### config.mk
export PLATFORM = ihp-sg13g2
export DESIGN_NAME = button_event_unit_flat
export DESIGN_NICKNAME = d
export VERILOG_FILES = /design/src/rtl/button_event_unit_if.sv /design/src/rtl/button_event_unit.sv /design/src/flat_wrapper.sv
export SDC_FILE = /design/constraint.sdc
export NUM_CORES = 1
export LEC_CHECK = 0
export BUFFER_PORTS_ARGS = -buffer_cell sg13g2_buf_1
export CAP_MARGIN = 25
export CORE_MARGIN = 20
export CORE_UTILIZATION = 59
export CTS_CLUSTER_SIZE = 6
export DETAILED_ROUTE_END_ITERATION = 16
export GPL_TIMING_DRIVEN = 0
export PLACE_DENSITY = 0.8
export SYNTH_ARGS = -nofsm -noshare
export SYNTH_HDL_FRONTEND = slang
export SYNTH_SLANG_ARGS = --single-unit
### constraint.sdc
create_clock -name clk -period 1.7 [get_ports clk]
set_clock_uncertainty 0.15 [all_clocks]
set_input_delay 0.085 -clock clk [delete_from_list [all_inputs] [get_ports clk]]
set_output_delay 0.085 -clock clk [all_outputs]
set_load 0.02 [all_outputs]
### src/rtl/button_event_unit_if.sv
// CPU-side read bus of the button event unit.
// Carries the read strobe, register select, read data and interrupt.
interface button_event_unit_if;
  logic        rd_en;
  logic        rd_sel;
  logic [15:0] rd_data;
  logic        irq;

  modport master (
    output rd_en,
    output rd_sel,
    input  rd_data,
    input  irq
  );

  modport slave (
    input  rd_en,
    input  rd_sel,
    output rd_data,
    output irq
  );
endinterface

### src/rtl/button_event_unit.sv
// Push-button front end: 2-FF sync, per-bit debounce, sticky
// rising-edge events with clear-on-read, and an event interrupt.
module button_event_unit #(
    parameter int WIDTH   = 16,
    parameter int NUM_BTN = 5
) (
    input  logic               clk,
    input  logic               reset,
    input  logic               enable,
    input  logic [NUM_BTN-1:0] buttons,
    output logic [NUM_BTN-1:0] level,
    button_event_unit_if.slave bus
);

    logic [NUM_BTN-1:0] s1;
    logic [NUM_BTN-1:0] s2;
    logic [NUM_BTN-1:0] evt;
    logic [NUM_BTN-1:0] accept;
    logic [NUM_BTN-1:0] rise;
    logic [NUM_BTN-1:0] evt_next;
    logic               clr;
    logic [WIDTH-1:0]   cnt [NUM_BTN];

    // A new rising edge on the clearing read edge survives the clear.
    always_comb begin
        accept = '0;
        for (int i = 0; i < NUM_BTN; i++) begin
            accept[i] = enable && (s2[i] != level[i]) && (&cnt[i]);
        end
        rise     = accept & s2;
        clr      = bus.rd_en && bus.rd_sel;
        evt_next = (evt & ~{NUM_BTN{clr}}) | rise;
    end

    always_ff @(posedge clk) begin
        if (reset) begin
            s1          <= '0;
            s2          <= '0;
            level       <= '0;
            evt         <= '0;
            bus.irq     <= 1'b0;
            bus.rd_data <= '0;
            for (int i = 0; i < NUM_BTN; i++) begin
                cnt[i] <= '0;
            end
        end else begin
            s1 <= buttons;
            s2 <= s1;
            if (enable) begin
                for (int i = 0; i < NUM_BTN; i++) begin
                    if (s2[i] == level[i] || accept[i]) begin
                        cnt[i] <= '0;
                    end else begin
                        cnt[i] <= cnt[i] + 1'b1;
                    end
                end
            end
            level   <= level ^ accept;
            evt     <= evt_next;
            bus.irq <= |evt_next;
            if (bus.rd_en) begin
                if (bus.rd_sel) begin
                    bus.rd_data <= {{(16-NUM_BTN){1'b0}}, evt};
                end else begin
                    bus.rd_data <= {{(16-NUM_BTN){1'b0}}, level};
                end
            end
        end
    end

endmodule
### src/flat_wrapper.sv
// flat-port wrapper written by rule: the top's interface ports become plain ports
module button_event_unit_flat 
#(
    parameter int WIDTH   = 16,
    parameter int NUM_BTN = 5
)
  (clk, reset, enable, buttons, level, bus_rd_en, bus_rd_sel, bus_rd_data, bus_irq);
  button_event_unit_if bus_i ();
  input  logic clk;
  input  logic reset;
  input  logic enable;
  input  logic [NUM_BTN-1:0] buttons;
  output logic [NUM_BTN-1:0] level;
  input wire logic [$bits(bus_i.rd_en)-1:0] bus_rd_en;
  input wire logic [$bits(bus_i.rd_sel)-1:0] bus_rd_sel;
  output wire logic [$bits(bus_i.rd_data)-1:0] bus_rd_data;
  output wire logic [$bits(bus_i.irq)-1:0] bus_irq;
  assign bus_i.rd_en = bus_rd_en;
  assign bus_i.rd_sel = bus_rd_sel;
  assign bus_rd_data = bus_i.rd_data;
  assign bus_irq = bus_i.irq;
  button_event_unit #(.WIDTH(WIDTH), .NUM_BTN(NUM_BTN)) u_core (.clk(clk), .reset(reset), .enable(enable), .buttons(buttons), .level(level), .bus(bus_i));
endmodule
Yosys cells after proc, flatten, opt, wreduce, memory -nomap -nowiden
Memories as Yosys holds them, arrays and structs flattened.
Index checks and enable logic that the tools add are counted.
{"block": "classes", "addsub": 5, "eq_ne": 10, "n_mux": 53, "n_bitwise": 15, "reduce_logical": 22}
{"op": "16-bit 2-to-1 mux", "n": 10}
{"op": "16-bit by 1-bit adder with 16-bit output, second input constant", "n": 5}
{"op": "16-bit AND reduction", "n": 5}
{"op": "1-bit 2-to-1 mux", "n": 42}
{"op": "1-bit logical AND", "n": 11}
{"op": "5-bit AND", "n": 2}
{"op": "1-bit OR", "n": 10}
{"op": "1-bit equality test", "n": 5}
{"op": "1-bit logical OR", "n": 5}
{"op": "5-bit 2-to-1 mux", "n": 1}
{"op": "1-bit inequality test", "n": 5}
{"op": "5-bit inverter", "n": 1}
{"op": "5-bit OR", "n": 1}
{"op": "5-bit OR reduction", "n": 1}
{"op": "5-bit XOR", "n": 1}
{"block": "totals", "regBits": 37, "ram_bits": 80, "inputBits": 10, "n_memories": 1}
{"name": "u_core.cnt", "depth": 5, "word_bits": 16, "rd": 5, "rd_ports_with_merged_regs": 0, "write_ports": 5, "line": "button_event_unit.sv:22", "rtl": "logic [WIDTH-1:0] cnt [NUM_BTN];"}

Longest topological paths before layout
Gate-level depths: netlist (run 1).
{"block": "depth", "word_depth": 10, "mapped_depth": 10, "mapped_depth_nobuf": 5}

Worst setup path after synthesis (run 1)
Ideal clock, no wire load.
{"block": "synth_timing", "path_type": "reg2reg", "from": "memory u_core.cnt[4][0]", "to": "memory u_core.cnt[4][6]", "setup_time_ns": 0.120, "t_arrival_ns": 1.084, "required_time_ns": 1.430, "path_slack_ns": 0.346, "path_stages_with_launch": 11, "path_buffers": 5, "synth_period_minus_slack_ns": 1.354, "path_cell_list": "dfrbpq_1 > buf_8 > and4_1 > buf_2 > nand4_1 > buf_2 > o21ai_1 > buf_2 > and2_1 > buf_4 > nor2_1"}
{"item": "start: declaration", "line": "button_event_unit.sv:22"}

==> impl_metrics.ini, run 1 <==
[status]
status = finished with violations
failed_checks = max-fanout violations

[detailed_routing]
drt-total-wl_microns = 15900
post-route-drc-count = 0
via_per_inst = 5.52
ant_nets = 0
vias = 4309
first_iter_violations = 298
avgRoutedWirePerCell_microns = 20.3
first_pass_iters = 4

[setup_path]
rr_endpoint = u_core.cnt[4][13]
worstReg2RegStart = u_core.cnt[4][2]
reg2reg_slack_ps = 130
worstPathRequired_ps = 1770
arrival_ps = 1650
crit_fanout = 8
crit_path_end_kind = flip-flop
rr_worst_depth = 10
setup.worst_path.start_class = primary input
crit_type = in -> reg

[clocking]
numCtsBuffers = 17
cts_tree = built
clkSinkCount = 106
htree_levels = 4
cts.reportedPaths.clkPinSlew_ps = 40
clk_path_buf_depth = 2
clock_latency_ps = 340
clock-root-buffer = buf_4

[power]
pwr-share-comb = 0.037
clkPwrFrac = 0.266
irDropWorstVdd_mv = 7.01
p_per_area_nw_per_um2 = 419
seq_power_share = 0.697
net-switching-power_uw = 705
switching_share = 0.145
p_leak_uw = 0.334
p_int_uw = 4170

[die]
rows = 33
start_util = 0.612
dieArea_sq_um = 28700
tap_cells = 0
die_width_microns = 169
io_pins = 32
fp.dieH_microns = 169
core-area_sq_um = 16100

[logic_synthesis]
synth_area_sq_um = 9860
yosysTopAreaCellShare = 0.527
postSynthAreaPerCell_sq_um = 16.9
synthCells = 585
ys_warn_count = 1
yosysSeqAreaShare = 0.527
ys_ff_latch = 106
synthTopCellsByArea = dfrbpq_1, nor2_1, o21ai_1
ys_types = 34
synth_top_cell_by_area = dfrbpq_1
synth_ff_type = dfrbpq_1

[min_path]
hold_path_class = in -> reg
holdPathStages = 4
worstHoldStart = reset
min_to = u_core.evt[4]

[global_routing]
grt_pass1_wl_microns = 26200
track_usage = 0.0782
overflow = 0
grt_start_max_net_pins = 17
grt_antenna_before_repair = 0
grt_pass1_vias = 4323

[place]
place_congestion = 0.524
portBuffers = 18
dp_hpwl_microns = 12000
place_inst = 735

[finish]
most-common-layout-cells = dfrbpq_1, tiehi, buf_1
seqCellArea_sq_um = 5190
syn2layout_area_growth_pct = 18.1
finish.utilization = 0.723
fin_nets = 787
n_antenna_cell = 0
drive_above_1_share = 0.0679
multi_input_area_sq_um = 4090
nFillCells = 738
stdcell_count = 781

[sta]
min_period_ps = 1580
rsz0062_at_grt = no
max_freq_mhz = 634
slew_headroom = 0.842
setup_viol = 0
slew_violations = 0
tightest_slew_ps = 395
fin_crit_sh = 0.928
finalHoldViolCount = 0
drv_fanout = 1

[run]
drv_cap = 0
-- sequential cells by signal, indices dropped and copies added (netlist names) --
| signal | flops |
|---|---|
| u_core.level | 5 |
| u_core.bus.irq | 1 |
| u_core.s2 | 5 |
| u_core.evt | 5 |
| u_core.s1 | 5 |
| u_core.bus.rd_data | 5 |
| u_core.cnt | 80 |
-- through the flow --
step	TNS, ps	hold slack (ps)	area, sq um	setup slack, ps	power [uW]
after floorplan	0	25.1	10700	346	3550
after global placement	0	82.4	10800	194	3580
after detailed placement	-141	83.0	10900	-76.3	3600
after CTS	0	29.6	11500	0.808	4910
after global routing	0	41.9	11600	8.94	5020
final	0	35.7	11600	123	4880
-- timing repair --
action	in CTS	in global routing
pin swaps	0	5
setup buffers	0	13
hold buffers	10	0
resized for setup	1	2
endpoints found under the hold margin	11	0
setup endpoints to repair	1	42
-- cell families after synthesis --
| logic type | after synthesis | synth area share |
|---|---|---|
| flip-flops | 106 | 0.527 |
| XOR/XNOR | 49 | 0.0721 |
| other | 2 | 0.00147 |
| buffers and inverters | 66 | 0.0570 |
| AND/OR/NAND/NOR | 272 | 0.247 |
| AO/OA/AOI/OAI | 84 | 0.0844 |
| multiplexers | 6 | 0.0110 |
-- worst max-delay path by stage --
stage / from / cells past startpoint / end
2_1_floorplan: u_core.cnt[4][0] / 10 / u_core.cnt[4][6]
3_3_place_gp: u_core.cnt[4][0] / 10 / u_core.cnt[4][13]
3_5_place_dp: reset / 9 / u_core.cnt[0][15]
4_1_cts: u_core.cnt[0][0] / 8 / u_core.cnt[0][5]
5_1_grt: u_core.cnt[1][10] / 7 / u_core.cnt[1][9]
6_report: enable / 9 / u_core.cnt[4][9]
-- worst max-delay path, cell delays in order --
cell and delay [ps]:
dlygate4sd3_1 360, buf_2 130, or2_1 110, buf_2 100
buf_1 240, nand4_1 300, nor3_1 160, xnor2_1 120
nor2_1 50
-- area by class of cell --
class,count,share of cell area
Sequential cell,106,0.446
Tie cell,117,0.0729
Multi-Input combinational cell,411,0.351
Buffer,44,0.0380
Inverter,22,0.0103
Timing Repair Buffer,58,0.0450
Clock buffer,17,0.0337
Clock inverter,6,0.00280
-- metal layers --
metal	global-route usage	up-vias	routed length, microns
Metal1	-	2333	-
Metal4	0.00128	2	699
Metal5	0	-	32
Metal2	0.200	1855	8400
Metal3	0.122	119	6750
-- power groups by stage --
stage / Combinational (uW) / Clock [uW] / Sequential, uW
floorplan: 113 / 0 / 3440
global placement: 147 / 0 / 3440
detailed placement: 161 / 0 / 3440
CTS: 175 / 1330 / 3400
global route: 205 / 1410 / 3400
finish: 181 / 1300 / 3400
-- Yosys cell counts (9+ instances only) --
cell,number
inv_1,22
dfrbpq_1,106
and2_1,13
nand4_1,25
nand2b_1,9
o21ai_1,46
nor2b_1,20
buf_1,25
a21oi_1,18
nand3_1,41
buf_2,11
xor2_1,26
xnor2_1,23
nor3_1,15
nor2_1,65
nand2_1,54
a21o_1,11
(Power assumes the default switching activity.)
==> run 2, diff against run 1 <==
--- a/config.mk
+++ b/config.mk
@@ -7,12 +7,14 @@
 export LEC_CHECK = 0
 export BUFFER_PORTS_ARGS = -buffer_cell sg13g2_buf_1
 export CAP_MARGIN = 25
+export CELL_PAD_IN_SITES_DETAIL_PLACEMENT = 1
+export CELL_PAD_IN_SITES_GLOBAL_PLACEMENT = 1
 export CORE_MARGIN = 20
-export CORE_UTILIZATION = 59
+export CORE_UTILIZATION = 44
 export CTS_CLUSTER_SIZE = 6
 export DETAILED_ROUTE_END_ITERATION = 16
 export GPL_TIMING_DRIVEN = 0
-export PLACE_DENSITY = 0.8
+export PLACE_DENSITY_LB_ADDON = 0.1
 export SYNTH_ARGS = -nofsm -noshare
 export SYNTH_HDL_FRONTEND = slang
 export SYNTH_SLANG_ARGS = --single-unit
==> constraint.sdc (replaced) <==
create_clock -name clk -period 1.3 [get_ports clk]
set_clock_uncertainty 0.15 [all_clocks]
set_input_delay 0.065 -clock clk [delete_from_list [all_inputs] [get_ports clk]]
set_output_delay 0.065 -clock clk [all_outputs]
set_load 0.02 [all_outputs]
==> run 2 against run 1 <==
  * The flow finishes with violations (max-fanout violations, negative setup slack)
  * Clock power rose by 120%
  * Core utilization fell by 11 points
  * Sequential share of layout area fell by 4.5 points
  * Hold slack got worse by 8.6 ps
  * Global-route usage fell by 0.56 points
  * Critical endpoint is now u_core.level[0]
  * Sequential cell count did not move
  * First-iteration DRC count fell by 7.4%
  * Setup slack got worse by 200 ps
  * Combinational power rose by 63%
  * Register-to-register slack got worse by 210 ps
==> impl_metrics.ini, run 2 (synthesized netlist as in run 1, its figures left out) <==
[global_routing]
grt_start_max_net_pins = 17
grt_pass1_vias = 4721
overflow = 0
track_usage = 0.0727
grt_antenna_before_repair = 0
grt_pass1_wl_microns = 30600

[die]
fp.dieH_microns = 190
io_pins = 32
core-area_sq_um = 21400
dieArea_sq_um = 36000
die_width_microns = 190
rows = 38
tap_cells = 0
start_util = 0.460

[clocking]
cts_tree = built
clkSinkCount = 106
numCtsBuffers = 17
clock-root-buffer = buf_8
htree_levels = 4
cts.reportedPaths.clkPinSlew_ps = 30
clk_path_buf_depth = 2
clock_latency_ps = 300

[detailed_routing]
wirelength_metal2_microns = 12100
avgRoutedWirePerCell_microns = 24.1
dr_wl_metal4_microns = 436
ant_nets = 0
first_iter_violations = 276
vias = 4675
drt-total-wl_microns = 20700
first_pass_iters = 5
metal3_length_microns = 8170
post-route-drc-count = 0
via_per_inst = 5.44

[sta]
min_period_ps = 1380
drv_fanout = 1
fin_crit_sh = 1.06
setup_viol = 45
tightest_slew_ps = 235
slew_violations = 0
rsz0062_at_grt = yes
setup_ws_ps = -80.3
slew_headroom = 0.906
finalHoldViolCount = 0
max_freq_mhz = 724

[setup_path]
slowest_stage = dfrbpq_1
path_buf_inv = 1
cp_common_cell = nand4_1
worstPathRequired_ps = 1320
crit_fanout = 3
critical_path.top_delay_family = simple AND/OR/NAND/NOR gates
crit_path_max_incr_delay_ps = 200
crit_path_end_kind = flip-flop
setup.worst_path.start_class = flip-flop
arrival_ps = 1400
path_cells = nand4_1, nor4_2, buf_2, nand4_1, mux2_1, nor2b_1
crit_type = reg -> reg

[place]
post-place-ws_ps = -545
place_inst = 735
dp_hpwl_microns = 13600
place_congestion = 0.491
portBuffers = 18

[power]
p_per_area_nw_per_um2 = 576
power_uw = 7570
p_leak_uw = 0.508
irDropWorstVdd_mv = 17.2

[finish]
stdcell_count = 860
drive_above_1_share = 0.202
n_antenna_cell = 0
finish.utilization = 0.613
fin_nets = 866
syn2layout_area_growth_pct = 33.3
largest_reg_flops = 80
regMostFlops = u_core.cnt
most-common-layout-cells = buf_1, tiehi, dfrbpq_1
layout_commonest_cell = buf_1

[status]
status = finished with violations
failed_checks = max-fanout violations, negative setup slack

[run]
drv_cap = 0

[min_path]
hold_path_class = in -> reg
[run 2: power by group]
part	switching [uW]	internal (uW)
registers	10.6	4450
logic	182	113
clock network	957	1860
total	1150	6420
[run 2: layout make-up]
class	count	area, sq um
clock buffer	17	749
tie	117	849
fill	1386	8300
multi-input combinational	411	4360
clock inverter	6	32.7
inverter	22	120
buffer	38	377
sequential	106	5270
timing repair buffer	143	1380
[run 2: worst paths after layout]
| check | startpoint | end | slack, ps | depth (start not counted) |
|---|---|---|---|---|
| setup / recovery | u_core.cnt[0][12] | u_core.level[0] | -80 | 6 |
| hold / removal | reset | u_core.evt[4] | 30 | 4 |
| setup reg to reg | u_core.cnt[0][12] | u_core.level[0] | -80 | 6 |
| hold reg to reg | u_core.s1[4] | u_core.s2[4] | 110 | 1 |
[run 2: through the flow]
stage	setup TNS (ps)	cell area (sq um)	hold slack, ps
floorplan	-176	10700	5.13
finish	-2010	13100	27.2
CTS	-2910	12500	22.5
global route	-7510	13100	36.1
global placement	-9920	10800	62.7
detailed placement	-25090	11000	66.8
[run 2: what timing repair did]
item                                    4_1_cts  5_1_grt
pin swaps                                    41       83
gates resized for setup                      56       92
setup buffers                                57       45
endpoints found under the hold margin        11        0
hold buffers                                  8        0
endpoints found under the setup margin       83       88
[run 2: metal layers]
metal,up-vias,share of wire,GRT usage
Metal3,65,0.39,0.107
Metal5,-,0,0
Metal2,2123,0.58,0.194
Metal4,0,0.021,0
Metal1,2487,-,-
[run 2: worst register-to-register path, stage delays in order, from the launching register on]
cell,delay (ps)
dfrbpq_1,200
nand4_1,200
nor4_2,180
buf_2,140
nand4_1,130
mux2_1,160
nor2b_1,90
